### src/rtl/display_mode_ctrl_if.sv
// Board-side bundle for the display mode sequencer: raw key, auto-advance
// enable, per-mode enables going in; mux select, blanking and strobe coming out.
interface display_mode_ctrl_if;
  logic       key_next_n;
  logic       auto_en;
  logic [3:0] mode_en;
  logic [1:0] sel;
  logic       blank;
  logic       mode_stb;

  // Driven by the board/pushbutton side.
  modport master (
    output key_next_n,
    output auto_en,
    output mode_en,
    input  sel,
    input  blank,
    input  mode_stb
  );

  // Driven by the sequencer.
  modport slave (
    input  key_next_n,
    input  auto_en,
    input  mode_en,
    output sel,
    output blank,
    output mode_stb
  );
endinterface

### src/rtl/display_mode_ctrl.sv
// Display mode sequencer: owns the 2-bit select of the seven-segment mux.
// A debounced key press, a dwell timeout or the current mode being disabled
// moves to the next enabled mode, with a blanking window around every change.
module display_mode_ctrl #(
  parameter int DEBOUNCE_CYCLES = 500000,
  parameter int DWELL_CYCLES    = 100000000,
  parameter int BLANK_CYCLES    = 2500000
) (
  input logic                clk,
  input logic                rst,
  display_mode_ctrl_if.slave bus
);

  localparam int DB_W = $clog2(DEBOUNCE_CYCLES + 1);
  localparam int DW_W = $clog2(DWELL_CYCLES + 1);
  localparam int BL_W = $clog2(BLANK_CYCLES + 1);

  localparam logic [DB_W-1:0] DB_LAST = DB_W'(DEBOUNCE_CYCLES);
  localparam logic [DW_W-1:0] DW_LAST = DW_W'(DWELL_CYCLES - 1);
  localparam logic [BL_W-1:0] BL_LAST = BL_W'(BLANK_CYCLES - 1);

  typedef enum logic {
    ST_SHOW,
    ST_BLANK
  } state_t;

  logic            r_keySync1;
  logic            r_keyS;
  logic            r_keyDb;
  logic            r_keyDbDly;
  logic [DB_W-1:0] r_dbCnt;

  state_t          r_state;
  logic [DW_W-1:0] r_dwellCnt;
  logic [BL_W-1:0] r_blankCnt;
  logic [1:0]      r_pending;
  logic [1:0]      r_sel;
  logic            r_blank;
  logic            r_modeStb;

  logic            w_pressEvt;
  logic [1:0]      w_idx;
  logic [1:0]      w_target;
  logic            w_targetValid;
  logic            w_dwellExpire;
  logic            w_advanceReq;

  state_t          w_stateNxt;
  logic [DW_W-1:0] w_dwellNxt;
  logic [BL_W-1:0] w_blankCntNxt;
  logic [1:0]      w_pendingNxt;
  logic [1:0]      w_selNxt;
  logic            w_blankNxt;
  logic            w_modeStbNxt;

  // Two-flop synchronizer bringing the asynchronous key into the clock domain.
  always_ff @(posedge clk) begin
    if (rst) begin
      r_keySync1 <= 1'b1;
      r_keyS     <= 1'b1;
    end else begin
      r_keySync1 <= bus.key_next_n;
      r_keyS     <= r_keySync1;
    end
  end

  // Accept a new key level only after it has differed from the accepted level long enough.
  always_ff @(posedge clk) begin
    if (rst) begin
      r_keyDb    <= 1'b1;
      r_keyDbDly <= 1'b1;
      r_dbCnt    <= '0;
    end else begin
      r_keyDbDly <= r_keyDb;
      if (r_keyS != r_keyDb) begin
        if (r_dbCnt == DB_LAST) begin
          r_keyDb <= r_keyS;
          r_dbCnt <= '0;
        end else begin
          r_dbCnt <= r_dbCnt + DB_W'(1);
        end
      end else begin
        r_dbCnt <= '0;
      end
    end
  end

  assign w_pressEvt = r_keyDbDly & ~r_keyDb;

  // Search sel+1, sel+2, sel+3 for the nearest enabled mode; the descending loop lets the nearest win.
  always_comb begin
    w_idx         = r_sel;
    w_target      = r_sel;
    w_targetValid = 1'b0;
    for (int k = 3; k >= 1; k--) begin
      w_idx = r_sel + 2'(k);
      if (bus.mode_en[w_idx]) begin
        w_target      = w_idx;
        w_targetValid = 1'b1;
      end
    end
  end

  assign w_dwellExpire = bus.auto_en && (r_dwellCnt == DW_LAST);
  assign w_advanceReq  = w_pressEvt || w_dwellExpire || !bus.mode_en[r_sel];

  // Next-state and next-output logic: requests are only honoured while showing a mode.
  always_comb begin
    w_stateNxt    = r_state;
    w_dwellNxt    = r_dwellCnt;
    w_blankCntNxt = r_blankCnt;
    w_pendingNxt  = r_pending;
    w_selNxt      = r_sel;
    w_blankNxt    = 1'b0;
    w_modeStbNxt  = 1'b0;
    case (r_state)
      ST_SHOW: begin
        w_dwellNxt    = bus.auto_en ? (r_dwellCnt + DW_W'(1)) : '0;
        w_blankCntNxt = '0;
        if (w_advanceReq) begin
          w_dwellNxt = '0;
          if (w_targetValid) begin
            w_pendingNxt = w_target;
            w_stateNxt   = ST_BLANK;
            w_blankNxt   = 1'b1;
          end
        end
      end
      ST_BLANK: begin
        w_dwellNxt = '0;
        w_blankNxt = 1'b1;
        if (r_blankCnt == BL_LAST) begin
          w_selNxt      = r_pending;
          w_modeStbNxt  = 1'b1;
          w_blankNxt    = 1'b0;
          w_stateNxt    = ST_SHOW;
          w_blankCntNxt = '0;
        end else begin
          w_blankCntNxt = r_blankCnt + BL_W'(1);
        end
      end
      default: begin
        w_stateNxt = ST_SHOW;
      end
    endcase
  end

  // State, counters and registered outputs; reset abandons any transition in flight.
  always_ff @(posedge clk) begin
    if (rst) begin
      r_state    <= ST_SHOW;
      r_dwellCnt <= '0;
      r_blankCnt <= '0;
      r_pending  <= 2'd0;
      r_sel      <= 2'd0;
      r_blank    <= 1'b0;
      r_modeStb  <= 1'b0;
    end else begin
      r_state    <= w_stateNxt;
      r_dwellCnt <= w_dwellNxt;
      r_blankCnt <= w_blankCntNxt;
      r_pending  <= w_pendingNxt;
      r_sel      <= w_selNxt;
      r_blank    <= w_blankNxt;
      r_modeStb  <= w_modeStbNxt;
    end
  end

  assign bus.sel      = r_sel;
  assign bus.blank    = r_blank;
  assign bus.mode_stb = r_modeStb;

endmodule

### src/flat_wrapper.sv
// flat-port wrapper written by rule: the top's interface ports become plain ports
module display_mode_ctrl_flat 
#(
  parameter int DEBOUNCE_CYCLES = 500000,
  parameter int DWELL_CYCLES    = 100000000,
  parameter int BLANK_CYCLES    = 2500000
)
  (clk, rst, bus_key_next_n, bus_auto_en, bus_mode_en, bus_sel, bus_blank, bus_mode_stb);
  display_mode_ctrl_if bus_i ();
  input logic clk;
  input logic rst;
  input wire logic [$bits(bus_i.key_next_n)-1:0] bus_key_next_n;
  input wire logic [$bits(bus_i.auto_en)-1:0] bus_auto_en;
  input wire logic [$bits(bus_i.mode_en)-1:0] bus_mode_en;
  output wire logic [$bits(bus_i.sel)-1:0] bus_sel;
  output wire logic [$bits(bus_i.blank)-1:0] bus_blank;
  output wire logic [$bits(bus_i.mode_stb)-1:0] bus_mode_stb;
  assign bus_i.key_next_n = bus_key_next_n;
  assign bus_i.auto_en = bus_auto_en;
  assign bus_i.mode_en = bus_mode_en;
  assign bus_sel = bus_i.sel;
  assign bus_blank = bus_i.blank;
  assign bus_mode_stb = bus_i.mode_stb;
  display_mode_ctrl #(.DEBOUNCE_CYCLES(DEBOUNCE_CYCLES), .DWELL_CYCLES(DWELL_CYCLES), .BLANK_CYCLES(BLANK_CYCLES)) u_core (.clk(clk), .rst(rst), .bus(bus_i));
endmodule
### config.mk
export PLATFORM = ihp-sg13g2
export DESIGN_NAME = display_mode_ctrl_flat
export DESIGN_NICKNAME = d
export VERILOG_FILES = /design/src/rtl/display_mode_ctrl_if.sv /design/src/rtl/display_mode_ctrl.sv /design/src/flat_wrapper.sv
export SDC_FILE = /design/constraint.sdc
export NUM_CORES = 1
export LEC_CHECK = 0
export BUFFER_PORTS_ARGS = -buffer_cell sg13g2_buf_2
export CORE_ASPECT_RATIO = 1.4
export CORE_MARGIN = 25
export CORE_UTILIZATION = 40
export DETAILED_ROUTE_END_ITERATION = 10
export PLACE_DENSITY = 0.63
export SYNTH_ARGS = -nofsm -noshare
export SYNTH_HDL_FRONTEND = slang
export SYNTH_SLANG_ARGS = --single-unit
### constraint.sdc
create_clock -name clk -period 1.84 [get_ports clk]
set_input_delay 0.368 -clock clk [delete_from_list [all_inputs] [get_ports clk]]
set_output_delay 0.368 -clock clk [all_outputs]
set_load 0.005 [all_outputs]
Yosys cells after proc, flatten, opt, wreduce, memory -nomap -nowiden
Index checks and enable logic that the tools add are counted.
{ "totals": {"ff_bits": 78, "inputBits": 8, "out_inout_bits": 4, "word_cells": 62} }
{ "op_classes": {"add_sub_neg": 6, "magnitude_cmp": 4, "eq_ne": 4, "n_mux": 24, "bitwise_logic": 4, "reduce_logical": 9} }
{ "ops": {"columns": ["operator", "n"], "rows": [
  ["$mux 27", 2],
  ["$pmux 27 s2", 1],
  ["$pmux 22 s2", 1],
  ["$add 27x1->27 const B", 1],
  ["$eq 27x27->1 const B", 1],
  ["$add 22x1->22 const B", 1],
  ["$eq 22x22->1 const B", 1],
  ["$mux 22", 1],
  ["$add 19x1->19 const B", 1],
  ["$eq 19x19->1 const B", 1],
  ["$lt 2x3->1 const B", 4],
  ["$mux 1", 11],
  ["$bmux 1 s2", 4],
  ["$mux 2", 3],
  ["$add 2x2->2 const B", 2],
  ["$reduce_and 2->1", 2],
  ["$not 1->1", 3],
  ["$reduce_and 3->1", 1],
  ["$reduce_or 3->1", 1],
  ["$add 2x1->2 const B", 1],
  ["$logic_or 1x1->1", 2],
  ["$pmux 1 s2", 1],
  ["$reduce_or 2->1", 1],
  ["$and 1x1->1", 1],
  ["3 further kinds", 3]
]} }

Longest topological paths before layout
Gate-level depths: netlist of run 1.
{ "depth": {"depth_word": 9, "depth_mapped": 8, "depth_no_buf": 5} }

Least setup slack after synthesis of run 1
No wires, ideal clock.
{ "synth_path": {"path_kind": "register to register", "from": "register u_core.r_dwellCnt[14]", "to": "register u_core.r_pending[0]", "setup_ps": 122, "arrival_time_ps": 1140, "t_required_ps": 1718, "setup_slack_ps": 578, "stages_incl_launch_ff": 7, "path_buffers": 1, "synth_period_minus_slack_ps": 1262, "cell_sequence": "dfrbpq_1 > and4_1 > buf_8 > and3_1 > nand4_1 > a221oi_1 > mux2_1"} }
{ "synth_via": {"elab_chain_len": 5} }
{ "synth_rtl": {"columns": ["element", "line_no", "text"], "rows": [
  ["start: declaration", "display_mode_ctrl.sv:34", "logic [DW_W-1:0] r_dwellCnt;"],
  ["start signal: assignment", "display_mode_ctrl.sv:160", "r_dwellCnt <= w_dwellNxt;"],
  ["$eq 27x27->1", "display_mode_ctrl.sv:104", "assign w_dwellExpire = bus.auto_en && (r_dwellCnt == DW_LAST);"],
  ["$logic_and 1x1->1", "display_mode_ctrl.sv:104", null],
  ["$logic_or 1x1->1 (2 in a row)", "display_mode_ctrl.sv:105", "assign w_advanceReq = w_pressEvt || w_dwellExpire || !bus.mode_en[r_sel];"],
  ["$reduce_and 3->1 (no source line)", null, null],
  ["end signal: assignment", "display_mode_ctrl.sv:162", "r_pending <= w_pendingNxt;"],
  ["end: declaration", "display_mode_ctrl.sv:36", "logic [1:0] r_pending;"]
]} }
No other way between the ends.
A chain may end at the register's enable or synchronous reset.

Worst setup path after layout of run 1
{ "layout_path": {"from": "register u_core.r_dwellCnt[0]", "to": "register u_core.r_dwellCnt[22]"} }
{ "layout_via": {"elab_chain_len": 6, "word_cells_on_any_way": 8, "cone_classes": "1 x add/sub; 1 x eq/ne; 3 x mux; 3 x reduce/logical"} }
{ "layout_rtl": {"columns": ["element", "line_no", "text"], "rows": [
  ["parallel branches: the longest is 4 deep, another holds $add 27x1->27", null, null],
  ["$mux 27 *", "display_mode_ctrl.sv:120", "if (w_advanceReq) begin"],
  ["$pmux 27 s2 *", "display_mode_ctrl.sv:116", "case (r_state)"]
]} }
Every way passes the cells marked *.

==> flow_metrics.py, run 1 <==
metrics = {
    "die": {
        "die_height_um": 207.3,
        "row_count": 41,
        "design.portCount": 12,
        "initial_utilization": 0.4079,
        "design.core.area_um2": 17330,
        "fp.dieArea_um2": 33660,
        "floorplan.tapcells": 0,
        "dieWidth_um": 162.4,
    },
    "grt": {
        "number_of_antenna_violations_at_the_first_check_in_global_routing": 0,
        "grt_usage": 0.04212,
        "wire_length_of_the_first_global_routing_pass_mm": 15.94,
        "grt_overflow": 0,
        "pin_count_of_the_biggest_net_entering_global_routing": 17,
        "first_global_vias": 2782,
    },
    "timing": {
        "worst_slew_margin_rel": 0.8619,
        "drv_fanout": 1,
        "fin_hold_ws_ns": 0.2469,
        "grt_setup_unrepaired": "no",
        "final.period_utilization": 0.8104,
        "drv_slew": 0,
        "finalClockSkew_ns": 0.003610,
        "setup_total_negative_slack_ns": 0,
        "max_slew.worst_pin.slew_ns": 0.3463,
        "final-hold-violation-count": 0,
        "final.min_clock_period_ns": 1.491,
        "report.final.setup_viol": 0,
        "achievable-frequency_mhz": 670.6,
    },
    "detailed_routing": {
        "detail_route.wirelength_mm": 9.280,
        "drtAntennaViolNets": 0,
        "vias_per_cell": 5.400,
        "drtIter0Drc": 101,
        "detail_route.first_pass.iterations": 4,
        "vias": 2684,
        "wire_length_on_metal4_um": 118,
        "metal3RoutedLength_mm": 3.669,
        "drcViolationCount": 0,
        "wl_per_cell_um": 18.67,
        "wl_metal2_mm": 5.492,
    },
    "cts": {
        "numCtsBuffers": 17,
        "cts_hold_buffers": 0,
        "cts.htree.levels": 4,
        "postCtsSetupRepairBufs": 0,
        "worstSkewPairLatency_ns": 0.30,
        "root_buffer": "buf_8",
        "ctsResizeCount": 0,
        "clock-sinks": 78,
        "clockBufferDepth": 2,
        "clk_transition_reported_paths_ns": 0.03,
        "tritoncts": "done",
    },
    "worst_setup_path": {
        "critPathLaunchType": "register",
        "cp.arrival_ns": 1.66,
        "crit_fanout": 8,
        "critPathKind": "register to register",
        "worst_setup_path_end_kind": "register",
        "critical-path-slowest-cell": "nor4_2",
        "critical_path_required_ns": 2.01,
        "cp_cell_sequence": "nand4_1 -> nor4_2 -> buf_1 -> nand4_1 -> xor2_1 -> nor2_1",
        "ff2ff_setup_slack_ns": 0.35,
        "critical_path.most_common_cell": "nand4_1",
        "max_stage_delay_ns": 0.36,
    },
    "placed_design": {
        "place_congestion": 0.4783,
        "place.detailed.hpwl_mm": 7.078,
        "io_buffers": 11,
    },
    "synthesis": {
        "netlist_cell_types": 31,
        "synth-seq-area-share": 0.5404,
        "netlist.top_cell.by_area": "dfrbpq_1",
        "yosys_register_bits": 78,
        "ys_warn_count": 1,
        "synth_top_area_share": 0.5404,
        "synthesized_netlist_cell_count": 389,
        "avgSynthCellArea_um2": 18.18,
        "synth.top_cells.by_area": "dfrbpq_1 54%, xor2_1 9.2%, nor2_1 7.4%, xnor2_1 4.1%, nand4_1 3.8%",
        "netlist_area_um2": 7071,
    },
    "layout": {
        "antenna_cells_inserted": 0,
        "drive_above_1_share": 0.06841,
        "fillerInstances": 1015,
        "finalCoreUtilization": 0.4874,
        "syn_to_final_growth_pct": 19.48,
        "num-nets-final": 505,
    },
    "run_status": {
        "failed_checks": "max-fanout violations",
        "outcome": "finished with violations",
    },
    "hold_path": {
        "hold_class": "input pin to register",
    },
    "power": {
        "power.leakage_nw": 592.3,
        "vdd.ir_drop.worst_mv": 6.236,
        "power.density_nw_per_um2": 498.5,
    },
    "flow_run": {
        "cap_viol_max_count": 0,
    },
}
==> worst paths after layout <==
path | startpoint | to | depth (start not counted)
worst min-delay path | bus_key_next_n | u_core.r_keySync1$_SDFF_PP1_ | 2
worst min register to register | u_core.r_keySync1$_SDFF_PP1_ | u_core.r_keyS$_SDFF_PP1_ | 1
worst max-delay path | u_core.r_dwellCnt[0]$_SDFF_PP0_ | u_core.r_dwellCnt[22]$_SDFF_PP0_ | 6
worst max register to register | u_core.r_dwellCnt[0]$_SDFF_PP0_ | u_core.r_dwellCnt[22]$_SDFF_PP0_ | 6
==> state kept, by name, summed over array words and instances, names as in the netlist <==
signal               count
u_core.r_keyS            1
u_core.r_blankCnt       22
u_core.r_keySync1        1
u_core.bus.mode_stb      1
u_core.r_keyDbDly        1
u_core.r_pending         2
u_core.bus.sel           2
u_core.r_state           1
u_core.r_keyDb           1
u_core.r_dbCnt          19
u_core.r_dwellCnt       27
==> worst max-delay path: cells and delay by family (launching register included) <==
family,cells,cell delay (ns)
simple gates,4,0.78
flops,1,0.24
xor+xnor,1,0.13
buf+inv,1,0.23
==> synth_stat cells, drive strengths merged <==
library cell  number
nand2             22
dfrbpq            78
xnor2             20
nor4              11
or4                1
or3                2
nand3             23
nand2b            13
a21o               2
and4               8
nor2b              8
nand4             25
xor2              45
a221oi             1
inv                9
mux4               1
or2                3
nor2              74
buf               13
o21ai              4
and3               2
a21oi              5
nor3               4
and2              10
tiehi              1
mux2               4
==> layer usage <==
layer / vias up / share of wire / GRT usage
Metal1: 1518 / - / -
Metal2: 1131 / 0.59 / 0.1159
Metal3: 35 / 0.40 / 0.05931
Metal4: 0 / 0.013 / 0
Metal5: - / 0 / 0
==> layout by cell type, fill, tap and decap left out, types with 2 or more instances in the layout <==
master     n
nand2_1   22
nand3_1   23
buf_16    16
nor3_1     4
nor4_2     4
a21oi_1    5
nor2_1    72
tiehi     78
mux2_1     4
nor4_1     7
a21o_1     2
nor2b_1    8
dfrbpq_1  78
xnor2_1   20
and2_1    10
xor2_1    45
nand2b_1  13
or2_1      3
and4_1     8
and3_1     2
nor2_2     2
buf_2     11
buf_1     14
or3_1      2
nand4_1   25
o21ai_1    4
inv_1     11
==> kinds of logic (layout without fill, tap and decap cells) <==
logic type                Yosys count  count (layout)  synth area share
and+or+nand+nor                   206             206            0.2651
DFF                                78              78            0.5404
xor gates and xnor gates           65              65            0.1334
buffers and inverters              22              53           0.02720
AOI/OAI and AO/OA                  12              12           0.01719
muxes                               5               5           0.01565
other                               1              78          0.001026
==> where the power goes <==
group	internal [mW]	switching, mW
sequential	2.30	0.00650
clock	1.30	0.530
combinational	0.0238	0.0486
total	3.63	0.585
==> cell type report <==
class                      instances  area [µm²]  share of cell area
multi-input combinational        288        3050              0.3610
clock inverter                     2       10.89            0.001289
clock buffer                      17       749.3             0.08870
tie                               78       566.1             0.06701
inverter                           9       48.99            0.005799
sequential                        78        3821              0.4523
timing repair buffer              25       201.4             0.02384
==> per-stage QoR <==
stage                     cell area, µm²  power [mW]  setup slack [ns]  instances
after global routing                8448       4.324            0.2253        497
final                               8448       4.211            0.3489        497
after CTS                           8448       4.248            0.3229        497
after detailed placement            7688       2.398            0.3411        478
after global placement              7688       2.397            0.3709        478
after floorplan                     7630       2.376            0.5782        466
(Power assumes the default switching activity.)
==> run 2: changes to the inputs <==
--- a/config.mk
+++ b/config.mk
@@ -5,6 +5,7 @@
 export SDC_FILE = /design/constraint.sdc
 export NUM_CORES = 1
 export LEC_CHECK = 0
+export ABC_AREA = 1
 export BUFFER_PORTS_ARGS = -buffer_cell sg13g2_buf_2
 export CORE_ASPECT_RATIO = 1.4
 export CORE_MARGIN = 25
==> constraint.sdc (replaced) <==
create_clock -name clk -period 1.55 [get_ports clk]
set_input_delay 0.31 -clock clk [delete_from_list [all_inputs] [get_ports clk]]
set_output_delay 0.31 -clock clk [all_outputs]
set_load 0.005 [all_outputs]
==> run 2 against run 1 <==
  * The flow finishes with violations (max-fanout violations, negative setup slack)
  * Clock skew grew 0.010 ns
  * Core utilization grew 8.1 points
  * Die area shrank 3.2%
  * First-iteration DRC count grew 56%
  * Cell area grew 11%
  * Synthesized cell count grew 12%
  * Clock power grew 26%
  * Sequential cell count is the same
  * Cell count grew 33%
  * Maximum frequency shrank 15%
  * Critical path type unchanged
  * Critical endpoint is now u_core.r_blankCnt[21]$_SDFF_PP0_
  * Largest cell class unchanged
  * Highest routed layer unchanged
==> flow_metrics.py, run 2 <==
metrics = {
    "hold_path": {
        "hold-path-cell-count": 2,
        "sink_of_the_worst_hold_path": "u_core.r_keySync1$_SDFF_PP1_",
        "hold_class": "input pin to register",
        "hold_start": "bus_key_next_n",
    },
    "die": {
        "initial_utilization": 0.4101,
        "floorplan.tapcells": 0,
        "fp.dieArea_um2": 32570,
        "design.portCount": 12,
        "dieWidth_um": 159.8,
        "design.core.area_um2": 16470,
        "row_count": 40,
        "die_height_um": 203.8,
    },
    "timing": {
        "max_slew.worst_pin.slew_ns": 0.2155,
        "finalClockSkew_ns": 0.01371,
        "postLayoutSetupSlackWorst_ns": -0.1956,
        "achievable-frequency_mhz": 572.9,
        "final.period_utilization": 1.126,
        "worst_slew_margin_rel": 0.9141,
        "report.final.setup_viol": 15,
        "fin_hold_ws_ns": 0.1768,
        "setup_total_negative_slack_ns": -1.500,
        "drv_slew": 0,
        "drv_fanout": 1,
        "final-hold-violation-count": 0,
        "grt_setup_unrepaired": "yes",
        "final.min_clock_period_ns": 1.746,
    },
    "synthesis": {
        "synth_common_cells": "85 x nor2_1, 78 x dfrbpq_1, 66 x nor3_1",
        "synth_most_common_cell": "nor2_1",
        "ys_warn_count": 1,
        "synth_top_area_share": 0.5655,
        "synth.top_cells.by_area": "dfrbpq_1 57%, nor2_1 9.1%, nor3_1 8.9%, inv_1 5.1%, nand2_1 4.4%",
        "synthesized_netlist_cell_count": 435,
        "netlist.top_cell.by_area": "dfrbpq_1",
        "netlist_cell_types": 25,
        "prevailing_post_synth_register_cell": "dfrbpq_1",
        "yosys_register_bits": 78,
        "netlist_area_um2": 6757,
        "synth-seq-area-share": 0.5655,
        "avgSynthCellArea_um2": 15.53,
    },
    "cts": {
        "worstSkewPairLatency_ns": 0.30,
        "clockBufferDepth": 2,
        "clk_transition_reported_paths_ns": 0.03,
        "cts.htree.levels": 4,
        "root_buffer": "buf_8",
        "numCtsBuffers": 17,
        "clock-sinks": 78,
        "tritoncts": "done",
    },
    "layout": {
        "layout_top_registers": "u_core.r_dwellCnt x27, u_core.r_blankCnt x22, u_core.r_dbCnt x19",
        "antenna_cells_inserted": 0,
        "syn_to_final_growth_pct": 38.70,
        "max_flop_register": "u_core.r_dwellCnt",
        "drive_above_1_share": 0.1906,
        "finalCoreUtilization": 0.5688,
        "commonest_non_fill_non_tap_cell_in_the_layout": "buf_1",
        "final_cell_mix": "113 x buf_1, 78 x tiehi, 74 x dfrbpq_1",
        "largest_register_ffs": 27,
        "final-instance-count-excl-fill": 661,
        "num-nets-final": 658,
    },
    "detailed_routing": {
        "vias": 3267,
        "detail_route.first_pass.iterations": 4,
        "drtAntennaViolNets": 0,
        "drcViolationCount": 0,
        "vias_per_cell": 4.943,
        "drtIter0Drc": 158,
        "wl_per_cell_um": 16.42,
        "detail_route.wirelength_mm": 10.85,
    },
    "grt": {
        "grt_usage": 0.04802,
        "grt.metal3_usage": 0.06835,
        "grt_overflow": 0,
        "grt-busiest-layer": "Metal2",
        "use_metal4": 0.002335,
        "globalRoutemetal2Util": 0.1286,
        "first_global_vias": 3338,
        "wire_length_of_the_first_global_routing_pass_mm": 18.35,
        "pin_count_of_the_biggest_net_entering_global_routing": 17,
        "number_of_antenna_violations_at_the_first_check_in_global_routing": 0,
    },
    "worst_setup_path": {
        "critical-path-slowest-cell": "dfrbpq_2",
        "crit_fanout": 4,
        "cp.arrival_ns": 1.93,
        "critPathKind": "register to register",
        "worst_setup_path_end_kind": "register",
        "worst_r2r_path_depth": 19,
        "max_stage_delay_ns": 0.18,
        "timing.rr.end": "u_core.r_blankCnt[21]$_SDFF_PP0_",
        "critical_path.startpoint": "u_core.r_blankCnt[0]$_SDFF_PP0_",
        "cp_cell_sequence": "nand2_2 -> nor2b_2 -> nand2_2 -> nor2b_2 -> nand2_2 -> nor2b_2 -> buf_1 -> nand2_2 -> nor2b_2 -> nand2_2 -> nor2_2 -> nand3_1 -> nor3_2 -> nand4_1 -> buf_4 -> nor3_2 -> nand3_1 -> nand2_1 -> nor2_1",
        "ff2ff_setup_slack_ns": -0.20,
        "critical_path_required_ns": 1.73,
        "critical_path.most_common_cell": "nand2_2",
        "critical_r2r_launch": "u_core.r_blankCnt[0]$_SDFF_PP0_",
        "critPathLaunchType": "register",
    },
    "power": {
        "power.density_nw_per_um2": 547.3,
        "power.leakage_nw": 495.4,
        "vdd.ir_drop.worst_mv": 10.49,
    },
    "run_status": {
        "outcome": "finished with violations",
        "failed_checks": "max-fanout violations, negative setup slack",
    },
    "placed_design": {
        "place_congestion": 0.4566,
        "io_buffers": 11,
        "setup_slack_at_placement_ns": -0.08726,
        "cell_count_post_placement": 570,
        "place.detailed.hpwl_mm": 7.385,
    },
    "flow_run": {
        "cap_viol_max_count": 0,
    },
}
run 2: through the flow:
step,cell area [µm²],power [mW]
floorplan,7383,2.813
global placement,7838,2.842
detailed placement,7838,2.842
CTS,9105,5.157
global route,9371,5.257
finish,9371,5.129
run 2: what timing repair did:
action | 4_1_cts | 5_1_grt
resized for setup | 6 | 47
pin swaps | 5 | 20
hold buffers | 0 | 0
setup buffers | 56 | 26
setup endpoints to repair | 14 | 48
run 2: final cells by class:
type | count | area (µm²)
Sequential cell | 78 | 3828
Fill cell | 892 | 7103
Inverter | 63 | 359.3
Tie cell | 78 | 566.1
Clock inverter | 2 | 10.89
Timing Repair Buffer | 127 | 1016
Multi-Input combinational cell | 285 | 2762
Clock buffer | 28 | 829.2
run 2: logic make-up after synthesis:
| family | after synthesis | synth area share |
|---|---|---|
| buffers and inverters | 71 | 0.05934 |
| other | 1 | 0.001074 |
| XOR/XNOR | 3 | 0.006445 |
| flip-flops | 78 | 0.5655 |
| AO/OA/AOI/OAI | 20 | 0.02820 |
| AND/OR/NAND/NOR | 262 | 0.3394 |
run 2: worst max-delay path by stage:
stage,end,slack (ns),cells after the start
after floorplan,u_core.r_dwellCnt[25]$_SDFF_PP0_,-0.21,12
after global placement,u_core.r_blankCnt[21]$_SDFF_PP0_,-0.08,18
after detailed placement,u_core.r_dwellCnt[25]$_SDFF_PP0_,-0.09,13
after CTS,u_core.r_blankCnt[20]$_SDFF_PP0_,-0.08,17
after global routing,u_core.r_blankCnt[21]$_SDFF_PP0_,-0.38,19
final,u_core.r_blankCnt[21]$_SDFF_PP0_,-0.20,19
run 2: metal layers:
metal	up-vias	routed length, µm	part of all wire
Metal5	-	0	0
Metal4	0	273	0.025
Metal3	64	3957	0.36
Metal2	1362	6620	0.61
Metal1	1841	-	-
run 2: critical path, delay by kind of cell, from the launching register on:
family / cells / cell delay, ns
flops: 1 / 0.18
simple gates: 17 / 1.25
buf+inv: 2 / 0.20
run 2: power by group:
part | switching (mW) | internal, mW
logic | 0.0658 | 0.0311
registers | 0.00606 | 2.73
clock network | 0.669 | 1.63
total | 0.741 | 4.39
